This run uses the ASAP7 PDK with modified .lib files. The gates' delay, capacitance and power values were changed, so the results differ from those of the original ASAP7. The other PDK files (.lef, .gds, wire RC) are unchanged.

[config.mk]
export PLATFORM = asap7
export DESIGN_NAME = uart_cfg_ctrl
export DESIGN_NICKNAME = d
export VERILOG_FILES = /design/src/rtl/uart_cfg_pkg.sv /design/src/rtl/uart_cfg_timer.sv /design/src/rtl/uart_cfg_ctrl.sv
export SDC_FILE = /design/constraint.sdc
export NUM_CORES = 1
export LEC_CHECK = 0
export BC_NLDM_LIB_FILES = /design/modified/asap7sc7p5t_AO_RVT_FF_nldm_211120.lib /design/modified/asap7sc7p5t_INVBUF_RVT_FF_nldm_220122.lib /design/modified/asap7sc7p5t_OA_RVT_FF_nldm_211120.lib /design/modified/asap7sc7p5t_SIMPLE_RVT_FF_nldm_211120.lib /design/modified/asap7sc7p5t_SEQ_RVT_FF_nldm_220123.lib
export BUFFER_PORTS_ARGS = -buffer_cell BUFx3_ASAP7_75t_R
export CAP_MARGIN = 40
export CORE_MARGIN = 1
export CORE_UTILIZATION = 50
export CORNER = BC
export DETAILED_ROUTE_END_ITERATION = 6
export PLACE_DENSITY = 0.68
export SLEW_MARGIN = 20
export SYNTH_ARGS = -nofsm -noshare
export SYNTH_HDL_FRONTEND = slang
export SYNTH_SLANG_ARGS = --single-unit
[constraint.sdc]
# times in ps, capacitances in fF
create_clock -name clock -period 294 [get_ports clock]
set_clock_uncertainty 20 [all_clocks]
set_input_delay 88.2 -clock clock [delete_from_list [all_inputs] [get_ports clock]]
set_output_delay 88.2 -clock clock [all_outputs]
set_load 1 [all_outputs]
[src/rtl/uart_cfg_pkg.sv]
// Shared types, frame constants, baud table and field decoders for the UART
// configuration controller.
package uart_cfg_pkg;

  typedef enum logic [3:0] {
    ST_HDR0,
    ST_HDR1,
    ST_CHI,
    ST_CLO,
    ST_CHK,
    ST_TAIL,
    ST_WAIT_IDLE,
    ST_APPLY
  } cfg_state_e;

  localparam logic [7:0] SOF0 = 8'hAA;
  localparam logic [7:0] SOF1 = 8'h55;
  localparam logic [7:0] EOF  = 8'h55;

  localparam logic [1:0] ERR_NONE     = 2'd0;
  localparam logic [1:0] ERR_CHECKSUM = 2'd1;
  localparam logic [1:0] ERR_FIELD    = 2'd2;
  localparam logic [1:0] ERR_TIMEOUT  = 2'd3;

  localparam logic [15:0] RST_BPS_DIV     = 16'd325;
  localparam logic [3:0]  RST_DATA_SIZE   = 4'd8;
  localparam logic [5:0]  RST_STOP_SIZE   = 6'd16;
  localparam logic [1:0]  RST_PARITY_MODE = 2'b00;

  // 16x-oversample divisors for a 50 MHz clock.
  localparam logic [15:0] BAUD_TABLE [16] = '{
    16'd28409, 16'd10416, 16'd5208, 16'd2604,
    16'd1302,  16'd651,   16'd325,  16'd217,
    16'd162,   16'd81,    16'd72,   16'd55,
    16'd54,    16'd27,    16'd24,   16'd12
  };

  function automatic logic [15:0] bps_lookup(input logic [3:0] idx);
    return BAUD_TABLE[idx];
  endfunction

  function automatic logic [3:0] data_size_of(input logic [1:0] width_code);
    return 4'd5 + {2'b00, width_code};
  endfunction

  function automatic logic [5:0] stop_size_of(input logic [1:0] stop_code);
    logic [5:0] ticks;
    case (stop_code)
      2'b00:   ticks = 6'd16;
      2'b01:   ticks = 6'd24;
      default: ticks = 6'd32;
    endcase
    return ticks;
  endfunction

endpackage

[src/rtl/uart_cfg_timer.sv]
// Loadable saturating down-counter; expired is high while the count is zero.
module uart_cfg_timer #(
  parameter int unsigned W = 8
) (
  input  logic         clock,
  input  logic         reset_n,
  input  logic         load,
  input  logic [W-1:0] load_val,
  input  logic         dec,
  output logic         expired
);

  logic [W-1:0] cnt_q, cnt_d;

  always_comb begin
    cnt_d = cnt_q;
    if (load) begin
      cnt_d = load_val;
    end else if (dec && (cnt_q != '0)) begin
      cnt_d = cnt_q - W'(1);
    end
  end

  always_ff @(posedge clock) begin
    if (!reset_n) begin
      cnt_q <= '0;
    end else begin
      cnt_q <= cnt_d;
    end
  end

  assign expired = (cnt_q == '0);

endmodule

[src/rtl/uart_cfg_ctrl.sv]
// Parses AA 55 CHI CLO CHK 55 control frames from the RX byte stream and
// applies the decoded UART configuration once TX and RX are both idle.
module uart_cfg_ctrl
  import uart_cfg_pkg::*;
#(
  parameter int unsigned BYTE_TIMEOUT = 2_000_000,
  parameter int unsigned IDLE_TIMEOUT = 5_000_000
) (
  input  logic        clock,
  input  logic        reset_n,
  input  logic [7:0]  rx_data,
  input  logic        rx_valid,
  input  logic        uart_idle,
  output logic        cfg_req,
  output logic [15:0] bps_div,
  output logic [3:0]  data_size,
  output logic [5:0]  stop_size,
  output logic [1:0]  parity_mode,
  output logic        cfg_update,
  output logic        cfg_error,
  output logic [1:0]  err_code
);

  localparam int unsigned BW = $clog2(BYTE_TIMEOUT + 1);
  localparam int unsigned IW = $clog2(IDLE_TIMEOUT + 1);

  cfg_state_e  state_q, state_d;
  logic [7:0]  chi_q, chi_d, clo_q, clo_d, chk_q, chk_d;
  logic [15:0] bps_div_q, bps_div_d;
  logic [3:0]  data_size_q, data_size_d;
  logic [5:0]  stop_size_q, stop_size_d;
  logic [1:0]  parity_mode_q, parity_mode_d;
  logic        cfg_req_q, cfg_req_d;
  logic        cfg_update_q, cfg_update_d;
  logic        cfg_error_q, cfg_error_d;
  logic [1:0]  err_code_q, err_code_d;

  logic byte_load, byte_dec, byte_exp;
  logic idle_load, idle_dec, idle_exp;
  logic byte_timed;
  logic fields_bad;

  // Loaded with TIMEOUT-1 so the error fires exactly TIMEOUT cycles after the load.
  uart_cfg_timer #(.W(BW)) u_byte_timer (
    .clock    (clock),
    .reset_n  (reset_n),
    .load     (byte_load),
    .load_val (BW'(BYTE_TIMEOUT - 1)),
    .dec      (byte_dec),
    .expired  (byte_exp)
  );

  uart_cfg_timer #(.W(IW)) u_idle_timer (
    .clock    (clock),
    .reset_n  (reset_n),
    .load     (idle_load),
    .load_val (IW'(IDLE_TIMEOUT - 1)),
    .dec      (idle_dec),
    .expired  (idle_exp)
  );

  assign byte_timed = (state_q == ST_HDR1) || (state_q == ST_CHI) ||
                      (state_q == ST_CLO)  || (state_q == ST_CHK) ||
                      (state_q == ST_TAIL);
  assign fields_bad = (clo_q[7:6] == 2'b11) || (chi_q[1:0] == 2'b11);

  always_comb begin
    state_d       = state_q;
    chi_d         = chi_q;
    clo_d         = clo_q;
    chk_d         = chk_q;
    bps_div_d     = bps_div_q;
    data_size_d   = data_size_q;
    stop_size_d   = stop_size_q;
    parity_mode_d = parity_mode_q;
    cfg_update_d  = 1'b0;
    cfg_error_d   = 1'b0;
    err_code_d    = err_code_q;
    byte_load     = 1'b0;
    byte_dec      = 1'b0;
    idle_load     = 1'b0;
    idle_dec      = 1'b0;

    // A byte arriving on the expiry cycle wins over the timeout.
    if (byte_timed && !rx_valid) begin
      if (byte_exp) begin
        cfg_error_d = 1'b1;
        err_code_d  = ERR_TIMEOUT;
        state_d     = ST_HDR0;
      end else begin
        byte_dec = 1'b1;
      end
    end

    case (state_q)
      ST_HDR0: begin
        if (rx_valid) begin
          byte_load = 1'b1;
          if (rx_data == SOF0) state_d = ST_HDR1;
        end
      end
      ST_HDR1: begin
        if (rx_valid) begin
          byte_load = 1'b1;
          if (rx_data == SOF1)      state_d = ST_CHI;
          else if (rx_data == SOF0) state_d = ST_HDR1;
          else                      state_d = ST_HDR0;
        end
      end
      ST_CHI: begin
        if (rx_valid) begin
          byte_load = 1'b1;
          chi_d     = rx_data;
          state_d   = ST_CLO;
        end
      end
      ST_CLO: begin
        if (rx_valid) begin
          byte_load = 1'b1;
          clo_d     = rx_data;
          state_d   = ST_CHK;
        end
      end
      ST_CHK: begin
        if (rx_valid) begin
          byte_load = 1'b1;
          chk_d     = rx_data;
          state_d   = ST_TAIL;
        end
      end
      ST_TAIL: begin
        if (rx_valid) begin
          byte_load = 1'b1;
          if (rx_data != EOF) begin
            state_d = (rx_data == SOF0) ? ST_HDR1 : ST_HDR0;
          end else if (chk_q != (chi_q + clo_q)) begin
            cfg_error_d = 1'b1;
            err_code_d  = ERR_CHECKSUM;
            state_d     = ST_HDR0;
          end else if (fields_bad) begin
            cfg_error_d = 1'b1;
            err_code_d  = ERR_FIELD;
            state_d     = ST_HDR0;
          end else begin
            idle_load = 1'b1;
            state_d   = ST_WAIT_IDLE;
          end
        end
      end
      ST_WAIT_IDLE: begin
        if (uart_idle) begin
          state_d = ST_APPLY;
        end else if (idle_exp) begin
          cfg_error_d = 1'b1;
          err_code_d  = ERR_TIMEOUT;
          state_d     = ST_HDR0;
        end else begin
          idle_dec = 1'b1;
        end
      end
      ST_APPLY: begin
        bps_div_d     = bps_lookup(clo_q[3:0]);
        data_size_d   = data_size_of(clo_q[5:4]);
        stop_size_d   = stop_size_of(clo_q[7:6]);
        parity_mode_d = chi_q[1:0];
        cfg_update_d  = 1'b1;
        err_code_d    = ERR_NONE;
        state_d       = ST_HDR0;
      end
      default: state_d = ST_HDR0;
    endcase

    cfg_req_d = (state_d == ST_WAIT_IDLE) || (state_d == ST_APPLY);
  end

  always_ff @(posedge clock) begin
    if (!reset_n) begin
      state_q       <= ST_HDR0;
      chi_q         <= '0;
      clo_q         <= '0;
      chk_q         <= '0;
      bps_div_q     <= RST_BPS_DIV;
      data_size_q   <= RST_DATA_SIZE;
      stop_size_q   <= RST_STOP_SIZE;
      parity_mode_q <= RST_PARITY_MODE;
      cfg_req_q     <= 1'b0;
      cfg_update_q  <= 1'b0;
      cfg_error_q   <= 1'b0;
      err_code_q    <= ERR_NONE;
    end else begin
      state_q       <= state_d;
      chi_q         <= chi_d;
      clo_q         <= clo_d;
      chk_q         <= chk_d;
      bps_div_q     <= bps_div_d;
      data_size_q   <= data_size_d;
      stop_size_q   <= stop_size_d;
      parity_mode_q <= parity_mode_d;
      cfg_req_q     <= cfg_req_d;
      cfg_update_q  <= cfg_update_d;
      cfg_error_q   <= cfg_error_d;
      err_code_q    <= err_code_d;
    end
  end

  assign cfg_req     = cfg_req_q;
  assign bps_div     = bps_div_q;
  assign data_size   = data_size_q;
  assign stop_size   = stop_size_q;
  assign parity_mode = parity_mode_q;
  assign cfg_update  = cfg_update_q;
  assign cfg_error   = cfg_error_q;
  assign err_code    = err_code_q;

endmodule

[asap7_excerpts/config.mk]
# Excerpt of asap7/config.mk
# A value set with ?= is a default, which the design's own settings replace.
export DONT_USE_CELLS          = *x1p*_ASAP7* *xp*_ASAP7*
export DONT_USE_CELLS          += SDF* ICG*
export IO_PLACER_H             ?= M4
export IO_PLACER_V             ?= M5
export PLACE_DENSITY ?= 0.60
export MIN_ROUTING_LAYER       ?= M2
export MIN_CLK_ROUTING_LAYER   ?= M4
export MAX_ROUTING_LAYER       ?= M7
[asap7_excerpts/tech.lef]
# Excerpt of asap7/lef/asap7_tech_1x_201209.lef
LAYER M2
  TYPE ROUTING ;
  DIRECTION HORIZONTAL ;
  WIDTH 0.018 ;
  PITCH 0.045 0.036 ;
END M2
LAYER M3
  TYPE ROUTING ;
  DIRECTION VERTICAL ;
  PITCH 0.036 ;
  WIDTH 0.018 ;
END M3
LAYER M4
  TYPE ROUTING ;
  DIRECTION HORIZONTAL ;
  PITCH 0.048 ;
  WIDTH 0.024 ;
END M4
LAYER M5
  TYPE ROUTING ;
  DIRECTION VERTICAL ;
  PITCH 0.048 ;
  WIDTH 0.024 ;
END M5
LAYER M6
  TYPE ROUTING ;
  DIRECTION HORIZONTAL ;
  PITCH 0.064 ;
  WIDTH 0.032 ;
END M6
LAYER M7
  TYPE ROUTING ;
  DIRECTION VERTICAL ;
  PITCH 0.064 ;
  WIDTH 0.032 ;
  TYPE ROUTING ;
  DIRECTION VERTICAL ;
END M7
# Excerpt of asap7/lef/asap7sc7p5t_28_R_1x_220121a.lef
SITE asap7sc7p5t
  CLASS CORE ;
  SIZE 0.054 BY 0.270 ;
END asap7sc7p5t
[asap7_excerpts/setRC.tcl]
# Excerpt of asap7/setRC.tcl
# Resistance in kohm and capacitance in fF, per um of wire. Final timing uses extracted values instead.
set_layer_rc -layer M2 -resistance 4.62311E-02 -capacitance 1.84542E-01
set_layer_rc -layer M3 -resistance 3.63251E-02 -capacitance 1.53955E-01
set_layer_rc -layer M4 -resistance 2.03083E-02 -capacitance 1.89434E-01
set_layer_rc -layer M5 -resistance 1.93005E-02 -capacitance 1.71593E-01
set_layer_rc -layer M6 -resistance 1.18619E-02 -capacitance 1.76146E-01
set_layer_rc -layer M7 -resistance 1.25311E-02 -capacitance 1.47030E-01
set_wire_rc -signal -resistance 3.23151E-02 -capacitance 1.73323E-01
set_wire_rc -clock -resistance 5.13971E-02 -capacitance 1.44549E-01
[asap7_excerpts/modified/cells.lib]
/* modified .lib: these are not the original PDK's values */
/* An excerpt, not the whole library; the values are the modified ones that the flow read. Cells:
   for some kinds of gate, the type with the most total area after synthesis (run 1). Some cells of
   the worst setup path after layout (run 1) are included. Delay tables are given for some arcs of
   that path, cut to the rows and columns near its slews and loads. Where several tables fit an
   arc's edges, the slowest sets its delay; tables that set no delay on this path are left out. The
   other tables are samples, cut to their first index points. Units and nominal conditions, the same
   in each file, are given once. Other cells, attributes and tables are omitted. */
/* /design/modified/asap7sc7p5t_AO_RVT_FF_nldm_211120.lib (modified) */
library (asap7sc7p5t_AO_RVT_FF_nldm_211120) {
  delay_model : table_lookup;
  capacitive_load_unit (1,ff);
  leakage_power_unit : "1pW";
  time_unit : "1ps";
  voltage_unit : "1V";
  nom_voltage : 0.77;
  lu_table_template (delay_template_7x7_x1) {
    variable_1 : input_net_transition;
    variable_2 : total_output_net_capacitance;
  }
  cell (AO21x1_ASAP7_75t_R) {
    area : 0.08748;
    leakage_power () {
      value : 61.5113;
    }
    pin (Y) {
      direction : output;
      function : "(A1 * A2) + (B)";
      timing () {
        related_pin : "A1";
        timing_sense : positive_unate;
        timing_type : combinational;
        cell_rise (delay_template_7x7_x1) {
          index_1 ("5, 10, 20");
          index_2 ("0.72, 1.44, 2.88");
          values ( \
            "9.8444, 11.6605, 14.9134", \
            "10.5454, 12.3644, 15.613", \
            "11.7059, 13.5582, 16.8414" \
          );
        }
      }
    }
    pin (A1) {
      direction : input;
      capacitance : 0.663409;
    }
    pin (A2) {
      direction : input;
      capacitance : 0.678565;
    }
    pin (B) {
      direction : input;
      capacitance : 0.678875;
    }
  }
}
/* /design/modified/asap7sc7p5t_INVBUF_RVT_FF_nldm_220122.lib (modified) */
library (asap7sc7p5t_INVBUF_RVT_FF_nldm_211120) {
  lu_table_template (delay_template_7x7_x1) {
    variable_1 : input_net_transition;
    variable_2 : total_output_net_capacitance;
  }
  cell (BUFx2_ASAP7_75t_R) {
    area : 0.0729;
    leakage_power () {
      value : 42.6195;
    }
    pin (Y) {
      direction : output;
      function : "A";
      timing () {
        related_pin : "A";
        timing_sense : positive_unate;
        timing_type : combinational;
        cell_rise (delay_template_7x7_x1) {
          index_1 ("5, 10, 20");
          index_2 ("1.44, 2.88, 5.76");
          values ( \
            "9.23976, 10.905, 13.8578", \
            "10.35, 12.011, 14.9656", \
            "12.3175, 13.9681, 16.9152" \
          );
        }
      }
    }
    pin (A) {
      direction : input;
      capacitance : 0.744384;
    }
  }
  cell (INVx1_ASAP7_75t_R) {
    area : 0.04374;
    leakage_power () {
      value : 12.3942;
    }
    pin (Y) {
      direction : output;
      function : "!A";
      timing () {
        related_pin : "A";
        timing_sense : negative_unate;
        timing_type : combinational;
        cell_rise (delay_template_7x7_x1) {
          index_1 ("5, 10, 20");
          index_2 ("0.72, 1.44, 2.88");
          values ( \
            "4.73622, 6.5371, 10.0635", \
            "6.08402, 8.07062, 11.5811", \
            "7.99143, 10.6302, 14.7884" \
          );
        }
      }
    }
    pin (A) {
      direction : input;
      capacitance : 0.738413;
    }
  }
}
/* /design/modified/asap7sc7p5t_OA_RVT_FF_nldm_211120.lib (modified) */
library (asap7sc7p5t_OA_RVT_FF_nldm_211120) {
  lu_table_template (delay_template_7x7_x1) {
    variable_1 : input_net_transition;
    variable_2 : total_output_net_capacitance;
  }
  power_lut_template (power_template_7x7_x1) {
    variable_1 : input_transition_time;
    variable_2 : total_output_net_capacitance;
  }
  cell (OA211x2_ASAP7_75t_R) {
    area : 0.11664;
    leakage_power () {
      value : 56.0337;
    }
    pin (Y) {
      direction : output;
      function : "(A1 * B * C) + (A2 * B * C)";
      internal_power () {
        related_pin : "C";
        when : "(!A1 * A2 * B)";
        rise_power (power_template_7x7_x1) {
          index_1 ("5, 10, 20");
          index_2 ("1.44, 2.88");
          values ( \
            "0.290245, 0.297833", \
            "0.287554, 0.294884", \
            "0.284213, 0.290406" \
          );
        }
      }
    }
    pin (A1) {
      direction : input;
      capacitance : 0.497873;
    }
    pin (A2) {
      direction : input;
      capacitance : 0.524785;
    }
    pin (B) {
      direction : input;
      capacitance : 0.402056;
    }
    pin (C) {
      direction : input;
      capacitance : 0.41148;
    }
  }
  cell (OA21x2_ASAP7_75t_R) {
    area : 0.10206;
    pin (Y) {
      direction : output;
      function : "(A1 * B) + (A2 * B)";
      timing () {
        related_pin : "B";
        timing_sense : positive_unate;
        timing_type : combinational;
        when : "(A1 * A2)";
        cell_fall (delay_template_7x7_x1) {
          index_1 ("20, 40");
          index_2 ("1.44, 2.88");
          values ( \
            "13.2384, 14.8518", \
            "16.7513, 18.4349" \
          );
        }
      }
    }
    pin (A1) {
      direction : input;
      capacitance : 0.568888;
    }
    pin (A2) {
      direction : input;
      capacitance : 0.596611;
    }
    pin (B) {
      direction : input;
      capacitance : 0.585415;
    }
  }
}
/* /design/modified/asap7sc7p5t_SIMPLE_RVT_FF_nldm_211120.lib (modified) */
library (asap7sc7p5t_SIMPLE_RVT_FF_nldm_250407) {
  lu_table_template (delay_template_7x7) {
    variable_1 : input_net_transition;
    variable_2 : total_output_net_capacitance;
  }
  power_lut_template (power_template_7x7) {
    variable_1 : input_transition_time;
    variable_2 : total_output_net_capacitance;
  }
  cell (AND3x1_ASAP7_75t_R) {
    area : 0.08748;
    cell_leakage_power : 38.0446;
    leakage_power () {
      value : 38.0446;
    }
    pin (Y) {
      direction : output;
      function : "(A * B * C)";
      timing () {
        related_pin : "A";
        timing_sense : positive_unate;
        timing_type : combinational;
        cell_rise (delay_template_7x7) {
          index_1 ("5, 10");
          index_2 ("0.72, 1.44, 2.88");
          values ( \
            "8.49823, 9.87941, 12.2379", \
            "9.17573, 10.5492, 12.904" \
          );
        }
      }
    }
    pin (A) {
      direction : input;
      capacitance : 0.783986;
    }
    pin (B) {
      direction : input;
      capacitance : 0.734936;
    }
    pin (C) {
      direction : input;
      capacitance : 0.7745;
    }
  }
  cell (FAx1_ASAP7_75t_R) {
    area : 0.20412;
    pin (CON) {
      direction : output;
      function : "(!A * !B) + (!A * !CI) + (!B * !CI)";
      timing () {
        related_pin : "CI";
        timing_sense : negative_unate;
        timing_type : combinational;
        when : "(!A * B)";
        cell_rise (delay_template_7x7) {
          index_1 ("5, 10, 20, 40");
          index_2 ("0.72, 1.44, 2.88");
          values ( \
            "7.27639, 9.37278, 13.4612", \
            "8.04611, 10.1561, 14.2739", \
            "9.71023, 11.8107, 15.9328", \
            "12.4403, 14.9945, 19.3618" \
          );
        }
      }
    }
    pin (SN) {
      direction : output;
      function : "(A * B * !CI) + (A * !B * CI) + (!A * B * CI) + (!A * !B * !CI)";
    }
    pin (A) {
      direction : input;
      capacitance : 2.34977;
    }
    pin (B) {
      direction : input;
      capacitance : 2.57828;
    }
    pin (CI) {
      direction : input;
      capacitance : 1.89898;
    }
  }
  cell (MAJx2_ASAP7_75t_R) {
    area : 0.13122;
    cell_leakage_power : 71.4868;
    leakage_power () {
      value : 71.4868;
    }
    pin (Y) {
      direction : output;
      function : "(A * B) + (A * C) + (B * C)";
    }
    pin (A) {
      direction : input;
      capacitance : 0.759102;
    }
    pin (B) {
      direction : input;
      capacitance : 1.4383;
    }
    pin (C) {
      direction : input;
      capacitance : 1.23862;
    }
  }
  cell (NAND2x1_ASAP7_75t_R) {
    area : 0.08748;
    cell_leakage_power : 29.2091;
    leakage_power () {
      value : 29.2091;
    }
    pin (Y) {
      direction : output;
      function : "(!A) + (!B)";
      timing () {
        related_pin : "A";
        timing_sense : negative_unate;
        timing_type : combinational;
        cell_rise (delay_template_7x7) {
          index_1 ("5, 10");
          index_2 ("0.72, 1.44, 2.88");
          values ( \
            "5.27336, 6.6349, 9.28152", \
            "6.38791, 7.75758, 10.4222" \
          );
        }
      }
    }
    pin (A) {
      direction : input;
      capacitance : 1.25162;
    }
    pin (B) {
      direction : input;
      capacitance : 1.25344;
    }
  }
  cell (NOR2x1_ASAP7_75t_R) {
    area : 0.08748;
    cell_leakage_power : 29.8174;
    leakage_power () {
      value : 29.8174;
    }
    pin (Y) {
      direction : output;
      function : "(!A * !B)";
      timing () {
        related_pin : "A";
        timing_sense : negative_unate;
        timing_type : combinational;
        cell_fall (delay_template_7x7) {
          index_1 ("40, 80, 160");
          index_2 ("1.44, 2.88");
          values ( \
            "8.60253, 11.1418", \
            "11.1811, 14.5336", \
            "14.7021, 19.0492" \
          );
        }
      }
    }
    pin (A) {
      direction : input;
      capacitance : 1.1766;
    }
    pin (B) {
      direction : input;
      capacitance : 1.19253;
    }
  }
  cell (OR2x2_ASAP7_75t_R) {
    area : 0.08748;
    cell_leakage_power : 43.7876;
    leakage_power () {
      value : 43.7876;
    }
    pin (Y) {
      direction : output;
      function : "(A) + (B)";
    }
    pin (A) {
      direction : input;
      capacitance : 0.551154;
    }
    pin (B) {
      direction : input;
      capacitance : 0.54916;
    }
  }
  cell (OR5x1_ASAP7_75t_R) {
    area : 0.11664;
    pin (Y) {
      direction : output;
      function : "(A) + (B) + (C) + (D) + (E)";
      timing () {
        related_pin : "C";
        timing_sense : positive_unate;
        timing_type : combinational;
        cell_fall (delay_template_7x7) {
          index_1 ("5, 10");
          index_2 ("2.88, 5.76, 11.52");
          values ( \
            "25.8871, 31.6628, 41.6799", \
            "26.5264, 32.3032, 42.3201" \
          );
        }
      }
    }
    pin (A) {
      direction : input;
      capacitance : 0.544646;
    }
    pin (B) {
      direction : input;
      capacitance : 0.501579;
    }
    pin (C) {
      direction : input;
      capacitance : 0.499655;
    }
    pin (D) {
      direction : input;
      capacitance : 0.500045;
    }
    pin (E) {
      direction : input;
      capacitance : 0.539183;
    }
  }
  cell (TIELOx1_ASAP7_75t_R) {
    area : 0.04374;
    cell_leakage_power : 1.01739;
    leakage_power () {
      value : 1.01739;
    }
    pin (L) {
      direction : output;
      function : "0";
    }
  }
  cell (XNOR2x2_ASAP7_75t_R) {
    area : 0.16038;
    cell_leakage_power : 84.9008;
    leakage_power () {
      value : 84.9008;
    }
    pin (Y) {
      direction : output;
      function : "(A * B) + (!A * !B)";
      timing () {
        related_pin : "A";
        timing_sense : negative_unate;
        timing_type : combinational;
        when : "!B";
        cell_fall (delay_template_7x7) {
          index_1 ("5, 10");
          index_2 ("1.44, 2.88");
          values ( \
            "20.7335, 22.9249", \
            "21.9687, 24.1589" \
          );
        }
      }
      internal_power () {
        related_pin : "B";
        rise_power (power_template_7x7) {
          index_1 ("5, 10, 20");
          index_2 ("1.44, 2.88, 5.76");
          values ( \
            "1.37095, 1.39258, 1.41094", \
            "1.35785, 1.37819, 1.39768", \
            "1.34991, 1.37066, 1.39033" \
          );
        }
      }
    }
    pin (A) {
      direction : input;
      capacitance : 1.33116;
    }
    pin (B) {
      direction : input;
      capacitance : 1.24764;
    }
  }
}
/* /design/modified/asap7sc7p5t_SEQ_RVT_FF_nldm_220123.lib (modified) */
library (asap7sc7p5t_SEQ_RVT_FF_nldm_220123) {
  lu_table_template (delay_template_7x7) {
    variable_1 : input_net_transition;
    variable_2 : total_output_net_capacitance;
  }
  power_lut_template (passive_power_template_7x1) {
    variable_1 : input_transition_time;
  }
  cell (DFFHQNx1_ASAP7_75t_R) {
    area : 0.2916;
    leakage_power () {
      value : 70.8281;
    }
    pin (QN) {
      direction : output;
      function : "IQN";
      timing () {
        related_pin : "CLK";
        timing_sense : non_unate;
        timing_type : rising_edge;
        cell_rise (delay_template_7x7) {
          index_1 ("10, 20");
          index_2 ("5.76, 11.52, 23.04, 46.08");
          values ( \
            "29.7972, 38.7412, 55.7623, 89.5233", \
            "31.2417, 40.1776, 57.204, 90.9703" \
          );
        }
      }
    }
    pin (CLK) {
      direction : input;
      capacitance : 0.51157;
      internal_power () {
        when : "(!D * !QN)";
        fall_power (passive_power_template_7x1) {
          index_1 ("5, 10, 20");
          values ( \
            "0.649645, 0.644401, 0.639734" \
          );
        }
      }
    }
    pin (D) {
      direction : input;
      capacitance : 0.608923;
    }
    ff (IQN,IQNN) {
      clocked_on : "CLK";
      next_state : "!D";
    }
  }
}
The following results are with the modified .lib, not the original.
## The excerpt's cells in the synthesized netlist (run 1)

Instances and area:

| library cell | count | total area (um^2) |
|---|---|---|
| DFFHQNx1 | 100 | 29.160 |
| XNOR2x2 | 34 | 5.453 |
| OA211x2 | 46 | 5.365 |
| OA21x2 | 45 | 4.593 |
| NAND2x1 | 39 | 3.412 |
| AND3x1 | 34 | 2.974 |
| INVx1 | 58 | 2.537 |
| BUFx2 | 28 | 2.041 |
| AO21x1 | 21 | 1.837 |
| NOR2x1 | 16 | 1.400 |
| OR2x2 | 13 | 1.137 |
| OR5x1 | 4 | 0.467 |
| MAJx2 | 2 | 0.262 |
| FAx1 | 1 | 0.204 |
| TIELOx1 | 1 | 0.044 |
| types not in the excerpt (24) | 144 | 16.840 |
| all cells | 586 | 77.726 |

## Slew, load and delay along the final worst setup path (run 1)

Extracted parasitics: loads include the wires, and delays are computed at the effective capacitance, not at the whole load.

| launch | value |
|---|---|
| path type | register -> register |
| clock arrival at the launching flip-flop | 35.1 ps |

Arc by arc:

| library cell | arc | edge in and out | input wire delay (ps) | input transition (ps) | fanout | output load (fF) | cell delay (ps) |
|---|---|---|---|---|---|---|---|
| DFFHQNx1 | CLK -> QN | rise -> rise | 0.0 | 14.4 | 16 | 15.33 | 44.4 |
| NOR2x1 | A -> Y | rise -> fall | 0.6 | 56.3 | 1 | 2.17 | 11.0 |
| FAx1 | CI -> CON | fall -> rise | 0.3 | 12.9 | 2 | 2.87 | 14.6 |
| XOR2x2 | B -> Y | rise -> rise | 0.2 | 27.3 | 1 | 1.39 | 25.4 |
| XNOR2x2 | A -> Y | rise -> fall | 0.1 | 7.7 | 1 | 0.61 | 20.1 |
| OR5x1 | D -> Y | fall -> fall | 0.0 | 5.5 | 1 | 0.87 | 21.6 |
| OR5x1 | C -> Y | fall -> fall | 0.1 | 8.2 | 5 | 6.44 | 32.4 |
| OA21x2 | A1 -> Y | fall -> fall | 1.5 | 29.4 | 10 | 8.76 | 23.8 |
| OA21x2 | B -> Y | fall -> fall | 2.1 | 23.0 | 1 | 0.69 | 12.9 |

| at the end point | value |
|---|---|
| data arrival time | 246.3 ps |
| data required time | 307.1 ps |
| path slack | 60.8 ps |

The following results are with the modified .lib, not the original.
==> results of run 1 <==
worst max-delay path, delay by kind of cell, from the launching register on:
family / cells / cell delay (ps)
and+or+nand+nor: 3 / 65
xor gates and xnor gates: 2 / 45
DFF: 1 / 44
AOI/OAI and AO/OA: 2 / 37
adders and majority gates: 1 / 15
synth_stat cells (all sizes together) (2+ instances only):
master,n,area share
DFFHQN,100,0.38
INV,58,0.033
OA211,46,0.069
OA21,45,0.059
NAND2,39,0.044
XNOR2,38,0.079
AND3,34,0.038
AND2,33,0.037
BUF,33,0.033
AND4,22,0.029
AO21,21,0.024
NOR2,17,0.020
AOI21,14,0.021
OR2,13,0.015
OR3,11,0.012
XOR2,11,0.023
AND5,10,0.015
OAI21,6,0.0090
OR4,6,0.0079
AO32,4,0.0060
NAND3,4,0.0083
OR5,4,0.0060
AOI211,2,0.0045
MAJ,2,0.0034
OA22,2,0.0038
OA31,2,0.0056
logic make-up after synthesis:
| family | count (synthesis) | synth area share |
|---|---|---|
| AND/OR/NAND/NOR | 193 | 0.232 |
| buffers and inverters | 91 | 0.0660 |
| adder cells (fa/ha/maj) | 3 | 0.00600 |
| XOR/XNOR | 49 | 0.102 |
| AO/OA/AOI/OAI | 149 | 0.218 |
| other | 1 | 0.000563 |
| flip-flops | 100 | 0.375 |
power by group:
part	switching, W	internal [W]	leakage [nW]
clock network	0.000166	0.0000862	0.475
logic	0.0000238	0.0000215	22.3
registers	0.00000595	0.000459	7.59
total	0.000195	0.000567	30.3
registers in the layout, indices dropped and copies added (netlist names):
register            flops
cfg_error               1
state_q                 3
parity_mode             2
chk_q                   8
u_byte_timer.cnt_q     21
data_size               4
cfg_update              1
cfg_req                 1
clo_q                   8
stop_size               3
chi_q                   8
bps_div                15
err_code                2
u_idle_timer.cnt_q     23
through the flow:
stage          power, W  std cells  utilization  instance area, sq um
6_report       0.000762        705        0.553                  83.4
2_1_floorplan  0.000517        589            -                  77.9
3_5_place_dp   0.000526        689        0.543                  82.0
4_1_cts        0.000768        705        0.553                  83.4
5_1_grt        0.000782        705        0.553                  83.4
3_3_place_gp   0.000524        688        0.540                  81.6
path summary, 6_finish.rpt:
path / start / endpoint / slack [ps] / cells past startpoint
max: clo_q[0]$_SDFFE_PN0P_ / u_idle_timer.cnt_q[6]$_SDFFE_PP0P_ / 61 / 8
max reg2reg: clo_q[0]$_SDFFE_PN0P_ / u_idle_timer.cnt_q[6]$_SDFFE_PP0P_ / 61 / 8
min: stop_size[4]$_SDFFE_PN1P_ / stop_size[4]$_SDFFE_PN1P_ / 9 / 2
min reg2reg: stop_size[4]$_SDFFE_PN1P_ / stop_size[4]$_SDFFE_PN1P_ / 9 / 2
metal layers:
layer  up-vias  global-route usage
M1        2076                   -
M2        2853               0.191
M3         203               0.156
M4          38              0.0255
M5           0              0.0234
M6           0                   0
M7           -                   0
final cells by class:
class                           instances  area [sq um]
Multi-Input combinational cell        394          43.4
Clock buffer                           11          1.15
Clock inverter                          5         0.248
Tap cell                               90          2.62
Timing Repair Buffer                   43          4.11
Sequential cell                       100          29.2
Fill cell                             777          67.5
Tie cell                                4         0.175
Inverter                               58          2.54
==> results.py, run 1 <==
metrics = {
    "critical_path": {
        "cp_cell_sequence": "NOR2x1 -> FAx1 -> XOR2x2 -> XNOR2x2 -> OR5x1 -> OR5x1 -> OA21x2 -> OA21x2",
        "worstSetupPathType": "flip-flop to flip-flop",
        "critPathRequiredTime_ps": 307,
        "crit_path_start_kind": "flip-flop",
        "arrival_ps": 246,
        "worstPathMaxFanout": 16,
        "end_kind": "flip-flop",
        "critPathMaxStageDelay_ps": 44,
        "slowest_stage": "DFFHQNx1",
    },
    "layout": {
        "layout_common_cells": "100 x DFFHQNx1, 62 x INVx1, 46 x OA211x2",
        "final_common_cell": "DFFHQNx1",
        "syn2layout_area_growth_pct": 7.30,
        "antenna_cells": 0,
        "drive_gt1_frac": 0.402,
        "final_net_count": 623,
    },
    "detailed_routing": {
        "drc": 0,
        "viasPerCell": 7.33,
        "routedWlPerCell_microns": 1.93,
        "wirelength_microns": 1360,
        "ant_nets": 0,
        "wl_m3_microns": 660,
        "topRoutingLayerUsed": "M5",
        "m2_length_microns": 578,
        "m4WireLength_microns": 92,
        "firstDrtPassIters": 4,
        "drt_iter0_drc": 163,
        "num_vias": 5170,
    },
    "timing": {
        "hold_viol_final": 0,
        "slew_viol_final": 0,
        "worstMarginPinSlew_ps": 91.0,
        "fin_crit_sh": 0.793,
        "fmax_mhz": 4290,
        "relSlewSlack": 0.715,
        "fin_ws_ps": 60.8,
        "grt_setup_unrepaired": "false",
        "layout_min_cycle_time_ps": 233,
        "whs_ps": 8.63,
        "setup_tns_ps": 0,
        "setup_viol": 0,
    },
    "cts": {
        "cts.sinks": 100,
        "path_clk_slew_ps": 14,
        "cts_setup_buffers": 0,
        "postCtsHoldBufs": 0,
        "insertion_delay_ps": 36,
        "cts_buffer_depth": 2,
        "numCtsBuffers": 9,
        "cts_resized": 0,
        "cts_tree": "built",
        "cts-root-buf": "BUFx4",
        "htreeDepth": 3,
    },
    "global_routing": {
        "grt_pass1_wl_microns": 2240,
        "overflow": 0,
        "grt_pass1_vias": 4854,
        "grtUsageTotal": 0.0812,
        "grt_max_degree": 66,
    },
    "pwr": {
        "vdd_drop_max_uv": 2490,
        "power_leakage_nw": 30.3,
        "p_per_area_nw_per_um2": 9140,
    },
    "synthesis": {
        "yosysSeqAreaShare": 0.375,
        "ys.warnings.count": 1,
        "avgSynthCellArea_sq_um": 0.133,
        "syn_inst": 586,
        "synth_cell_types": 39,
        "async_flop_share": 0,
        "syn_area_sq_um": 77.7,
        "synth-seq-cells": 100,
        "synth_ff_type": "DFFHQNx1",
    },
    "run": {
        "maxCapViolations": 0,
    },
    "run_status": {
        "outcome": "complete, no violations",
    },
    "place": {
        "io_buffers": 40,
        "pre_cts_ws_ps": 57.5,
        "hpwl_microns": 967,
        "globalplace.congestion": 0.553,
    },
    "floorplanning": {
        "die_area_sq_um": 209,
        "num_io_pins": 45,
        "die_w_microns": 14.5,
        "die_height_microns": 14.5,
        "start_util": 0.515,
        "row_count": 45,
        "coreArea_sq_um": 151,
    },
    "min_path": {
        "hold_class": "flip-flop to flip-flop",
    },
}
(Power assumes the default switching activity.)
==> run 2, diff against run 1 <==
==> constraint.sdc (replaced) <==
# times in ps, capacitances in fF
create_clock -name clock -period 230 [get_ports clock]
set_clock_uncertainty 20 [all_clocks]
set_input_delay 69 -clock clock [delete_from_list [all_inputs] [get_ports clock]]
set_output_delay 69 -clock clock [all_outputs]
set_load 1 [all_outputs]
The following results are with the modified .lib, not the original.
==> run 2 against run 1 <==
  * Critical path depth is the same
  * Fmax grew 8.1%
  * Non-clock buffer count grew 10
  * Cell count grew 1.3%
  * Worst hold slack gained 0.19 ps
  * Sequential power grew 28%
  * Critical endpoint unchanged
  * Largest cell class unchanged
  * Largest power group unchanged
==> results.py, run 2 (same netlist as run 1, synthesis figures left out) <==
metrics = {
    "layout": {
        "largest_register": "u_idle_timer.cnt_q",
        "instances_no_fill": 714,
        "final_common_cell": "DFFHQNx1",
        "antenna_cells": 0,
        "final_net_count": 633,
        "layout_common_cells": "100 x DFFHQNx1, 60 x INVx1, 53 x BUFx3",
        "largest_reg_flops": 23,
        "syn2layout_area_growth_pct": 7.92,
        "drive_gt1_frac": 0.413,
    },
    "cts": {
        "cts_setup_buffers": 0,
        "path_clk_slew_ps": 15,
        "cts_buffer_depth": 2,
        "htreeDepth": 3,
        "cts_resized": 0,
        "postCtsHoldBufs": 0,
        "cts.sinks": 100,
        "insertion_delay_ps": 37,
        "cts_tree": "built",
        "numCtsBuffers": 9,
        "cts-root-buf": "BUFx4",
    },
    "critical_path": {
        "slowest_stage": "OR5x1",
        "arrival_ps": 229,
        "cp_cell_sequence": "INVx1 -> FAx1 -> XOR2x2 -> XNOR2x2 -> OR5x1 -> OR5x1 -> OA21x2 -> OA21x2",
        "critPathMaxStageDelay_ps": 32,
        "crit_start": "chi_q[1]$_SDFFE_PN0P_",
        "worstSetupPathType": "flip-flop to flip-flop",
        "end_kind": "flip-flop",
        "worstReg2RegStart": "chi_q[1]$_SDFFE_PN0P_",
        "critPathRequiredTime_ps": 243,
        "worstPathMaxFanout": 10,
        "crit_path_start_kind": "flip-flop",
    },
    "detailed_routing": {
        "num_vias": 5245,
        "routedWlPerCell_microns": 1.93,
        "viasPerCell": 7.35,
        "drc": 0,
        "drt_iter0_drc": 217,
        "ant_nets": 0,
        "wirelength_microns": 1380,
        "firstDrtPassIters": 4,
    },
    "global_routing": {
        "grt_pass1_wl_microns": 2240,
        "grtUsageTotal": 0.0815,
        "gr-usage-m3": 0.149,
        "grt_pass1_vias": 4835,
        "m2_usage": 0.195,
        "grt_max_degree": 68,
        "busiest_layer": "M2",
        "overflow": 0,
        "grt_use_m4": 0.0238,
    },
    "run": {
        "maxCapViolations": 0,
    },
    "timing": {
        "relSlewSlack": 0.729,
        "layout_min_cycle_time_ps": 216,
        "fin_crit_sh": 0.938,
        "worstMarginPinSlew_ps": 86.6,
        "setup_viol": 0,
        "whs_ps": 8.82,
        "setup_tns_ps": 0,
        "slew_viol_final": 0,
        "grt_setup_unrepaired": "false",
        "hold_viol_final": 0,
        "fmax_mhz": 4630,
    },
    "pwr": {
        "netSwitchingFraction": 0.257,
        "vdd_drop_max_uv": 3000,
        "p_switching_w": 0.000249,
        "p_per_area_nw_per_um2": 11600,
        "p_int_w": 0.000721,
        "power_leakage_nw": 30.8,
        "power.share.clock": 0.330,
        "combPwrFrac": 0.057,
        "fin_total_pwr_w": 0.000970,
        "p_seq_frac": 0.613,
    },
    "place": {
        "placed_cells": 699,
        "io_buffers": 40,
        "globalplace.congestion": 0.569,
        "hpwl_microns": 982,
    },
    "floorplanning": {
        "coreArea_sq_um": 151,
        "start_util": 0.515,
        "die_area_sq_um": 209,
        "num_io_pins": 45,
        "die_height_microns": 14.5,
        "die_w_microns": 14.5,
        "row_count": 45,
    },
    "min_path": {
        "worstHoldStart": "stop_size[4]$_SDFFE_PN1P_",
        "hold_class": "flip-flop to flip-flop",
    },
    "run_status": {
        "outcome": "complete, no violations",
    },
}
[run 2: cell types whose count changed in the layout (fill, tap and decap cells not counted), sizes merged]
cell and delta:
INV -1, BUF +10
[run 2: metal layers]
layer,vias up,wire (microns)
M2,2864,586
M4,54,104
M3,231,642
M7,-,0
M6,0,0
M5,0,48
M1,2096,-
[run 2: power groups by stage]
stage / clock (W) / combinational [W] / sequential [W]
after floorplan: 0 / 0.0000468 / 0.000614
after global placement: 0 / 0.0000549 / 0.000614
after detailed placement: 0 / 0.0000554 / 0.000614
after CTS: 0.000326 / 0.0000556 / 0.000595
after global routing: 0.000341 / 0.0000583 / 0.000594
final: 0.000320 / 0.0000556 / 0.000594
[run 2: path summary, 6_finish.rpt]
| check | end | depth (start not counted) | slack (ps) |
|---|---|---|---|
| worst min register to register | stop_size[4]$_SDFFE_PN1P_ | 2 | 9 |
| worst max register to register | u_idle_timer.cnt_q[6]$_SDFFE_PP0P_ | 8 | 14 |
| worst min-delay path | stop_size[4]$_SDFFE_PN1P_ | 2 | 9 |
| worst max-delay path | u_idle_timer.cnt_q[6]$_SDFFE_PP0P_ | 8 | 14 |
[run 2: worst max-delay path, delay by kind of cell (launching register included)]
family	cells	cell delay, ps
xor gates and xnor gates	2	45
adders and majority gates	1	16
AOI/OAI and AO/OA	2	35
and+or+nand+nor	2	53
DFF	1	26
buffers and inverters	1	15
[run 2: layout make-up]
class,count,area (sq um)
fillers,781,67.0
multi-input cells,394,43.4
flip-flops and latches,100,29.2
repair buffers,53,4.64
well taps,90,2.62
inverters,58,2.54
clock buffers,11,1.15
clock inverters,4,0.204
tie cells,4,0.175
[run 2: per-stage QoR]
stage | area (sq um) | setup WS (ps) | utilization
finish | 83.9 | 14.2 | 0.556
CTS | 83.9 | 14.9 | 0.556
global placement | 82.5 | 17.8 | 0.547
floorplan | 77.9 | 4.76 | -
detailed placement | 82.5 | 15.2 | 0.547
global route | 83.9 | 10.0 | 0.556
==> run 3, diff against run 2 <==
==> constraint.sdc (replaced) <==
# times in ps, capacitances in fF
create_clock -name clock -period 230 [get_ports clock]
set_clock_uncertainty 20 [all_clocks]
set_input_delay 23 -clock clock [delete_from_list [all_inputs] [get_ports clock]]
set_output_delay 23 -clock clock [all_outputs]
set_load 1 [all_outputs]
The following results are with the modified .lib, not the original.
==> run 3 against run 2 <==
  * Via count rose by 1.6%
  * Combinational power rose by 23%
  * Non-clock buffer count rose by 25
  * Register-to-register slack got worse by 3 ps
  * Sequential share of layout area fell by 0.88 points
  * Cell count rose by 3.6%
  * Clock power rose by 2%
  * Power rose by 1.8%
  * Design area rose by 2.6%
  * Fmax fell by 1.3%
  * First-iteration DRC count fell by 28%
  * Critical path type unchanged
  * Critical endpoint is now u_idle_timer.cnt_q[7]$_SDFFE_PP0P_
  * Largest power group unchanged
==> results.py, run 3 (same netlist as run 1, synthesis figures left out) <==
metrics = {
    "cts": {
        "cts-root-buf": "BUFx4",
        "cts.sinks": 100,
        "cts_resized": 0,
        "numCtsBuffers": 9,
        "cts_setup_buffers": 0,
        "postCtsHoldBufs": 26,
        "cts_tree": "built",
        "path_clk_slew_ps": 17,
        "cts_buffer_depth": 2,
        "htreeDepth": 3,
        "insertion_delay_ps": 38,
    },
    "critical_path": {
        "slowest_stage": "OR5x1",
        "cp-endpoint": "u_idle_timer.cnt_q[7]$_SDFFE_PP0P_",
        "path_delay_family": "simple AND/OR/NAND/NOR gates",
        "crit_buf_inv": 1,
        "critPathMaxStageDelay_ps": 32,
        "worstPathMaxFanout": 10,
        "rr_worst_depth": 8,
        "crit_path_start_kind": "flip-flop",
        "worstSetupPathType": "flip-flop to flip-flop",
        "cp_cell_sequence": "INVx1 -> FAx1 -> XOR2x2 -> XNOR2x2 -> OR5x1 -> OR5x1 -> OA21x2 -> OA21x2",
        "r2r-end": "u_idle_timer.cnt_q[7]$_SDFFE_PP0P_",
        "r2r_slack_ps": 11,
        "critPathRequiredTime_ps": 244,
        "arrival_ps": 233,
        "crit_cells": 8,
        "crit_start": "chi_q[1]$_SDFFE_PN0P_",
        "worstReg2RegStart": "chi_q[1]$_SDFFE_PN0P_",
        "end_kind": "flip-flop",
    },
    "place": {
        "dpl_cell_area_sq_um": 82.4,
        "io_buffers": 40,
        "hpwl_microns": 978,
        "globalplace.congestion": 0.575,
    },
    "detailed_routing": {
        "num_vias": 5330,
        "wirelength_microns": 1400,
        "m4WireLength_microns": 104,
        "routedWlPerCell_microns": 1.89,
        "ant_nets": 0,
        "m2_length_microns": 589,
        "firstDrtPassIters": 4,
        "wl_m3_microns": 670,
        "viasPerCell": 7.20,
        "drt_iter0_drc": 157,
        "drc": 0,
    },
    "pwr": {
        "vdd_drop_max_uv": 4010,
        "p_per_area_nw_per_um2": 11500,
        "power_leakage_nw": 31.3,
    },
    "layout": {
        "final_area_sq_um": 86.1,
        "largest_register": "u_idle_timer.cnt_q",
        "regArea_sq_um": 29.2,
        "drive_gt1_frac": 0.440,
        "multi_input_area_sq_um": 43.4,
        "nFillCells": 782,
        "largest_reg_flops": 23,
        "layout_common_cells": "100 x DFFHQNx1, 58 x INVx1, 47 x BUFx3",
        "antenna_cells": 0,
        "syn2layout_area_growth_pct": 10.7,
        "final_net_count": 658,
        "final_common_cell": "DFFHQNx1",
    },
    "global_routing": {
        "overflow": 0,
        "grt_pass1_vias": 4957,
        "grt_max_degree": 78,
        "grtUsageTotal": 0.0829,
        "grt_pass1_wl_microns": 2290,
    },
    "floorplanning": {
        "coreArea_sq_um": 151,
        "row_count": 45,
        "num_io_pins": 45,
        "start_util": 0.515,
        "die_height_microns": 14.5,
        "die_w_microns": 14.5,
        "die_area_sq_um": 209,
    },
    "timing": {
        "worstMarginPinSlew_ps": 79.9,
        "fin_crit_sh": 0.950,
        "fmax_mhz": 4580,
        "setup_tns_ps": 0,
        "layout_min_cycle_time_ps": 219,
        "grt_setup_unrepaired": "false",
        "setup_viol": 0,
        "hold_viol_final": 0,
        "slew_viol_final": 0,
        "relSlewSlack": 0.750,
        "whs_ps": 1.45,
    },
    "run_status": {
        "outcome": "complete, no violations",
    },
    "run": {
        "maxCapViolations": 0,
    },
    "min_path": {
        "hold_class": "input pin to flip-flop",
    },
}
==> run 3: worst min path at each step <==
stage / startpoint / end / slack, ps / depth (start not counted)
CTS: rx_data[3] / chk_q[3]$_SDFFE_PN0P_ / 0.2 / 4
global placement: stop_size[4]$_SDFFE_PN1P_ / stop_size[4]$_SDFFE_PN1P_ / 8 / 2
floorplan: reset_n / cfg_update$_SDFF_PN0_ / 5 / 1
detailed placement: stop_size[4]$_SDFFE_PN1P_ / stop_size[4]$_SDFFE_PN1P_ / 8 / 2
finish: rx_data[1] / chi_q[1]$_SDFFE_PN0P_ / 1 / 4
global route: rx_data[1] / chi_q[1]$_SDFFE_PN0P_ / 0.7 / 4
==> run 3: worst register-to-register path: stages, from the launching register on <==
cell and delay (ps):
DFFHQNx1 26, INVx1 14, FAx1 17, XOR2x2 26, XNOR2x2 20, OR5x1 21, OR5x1 32, OA21x2 25
OA21x2 14
==> run 3: power by group <==
group	total (W)	switching, W	internal, W	leakage [nW]
sequential	0.000594	0.00000763	0.000586	7.59
combinational	0.0000684	0.0000339	0.0000345	23.3
clock	0.000326	0.000232	0.0000942	0.466
total	0.000988	0.000273	0.000715	31.3
==> run 3: layout make-up <==
cell class | instances | share of cell area
clock buffers | 9 | 0.0107
clock inverters | 7 | 0.00593
inverters | 58 | 0.0295
multi-input cells | 394 | 0.504
flip-flops and latches | 100 | 0.339
well taps | 90 | 0.0305
tie cells | 4 | 0.00203
repair buffers | 78 | 0.0783
==> run 3: stage by stage <==
stage	util	setup WS [ps]	total power [W]	cells
after floorplan	-	4.76	0.000660	589
after global routing	0.570	7.86	0.00101	740
after CTS	0.568	13.5	0.000994	736
after global placement	0.543	17.3	0.000669	693
after detailed placement	0.546	13.5	0.000672	694
final	0.570	11.4	0.000988	740
==> run 3: metal layers <==
| metal | part of all wire | global-route usage | vias to the layer above |
|---|---|---|---|
| M5 | 0.023 | 0.0204 | 0 |
| M2 | 0.42 | 0.193 | 2890 |
| M3 | 0.48 | 0.160 | 255 |
| M6 | 0 | 0 | 0 |
| M7 | 0 | 0 | - |
| M1 | - | - | 2147 |
| M4 | 0.074 | 0.0307 | 38 |
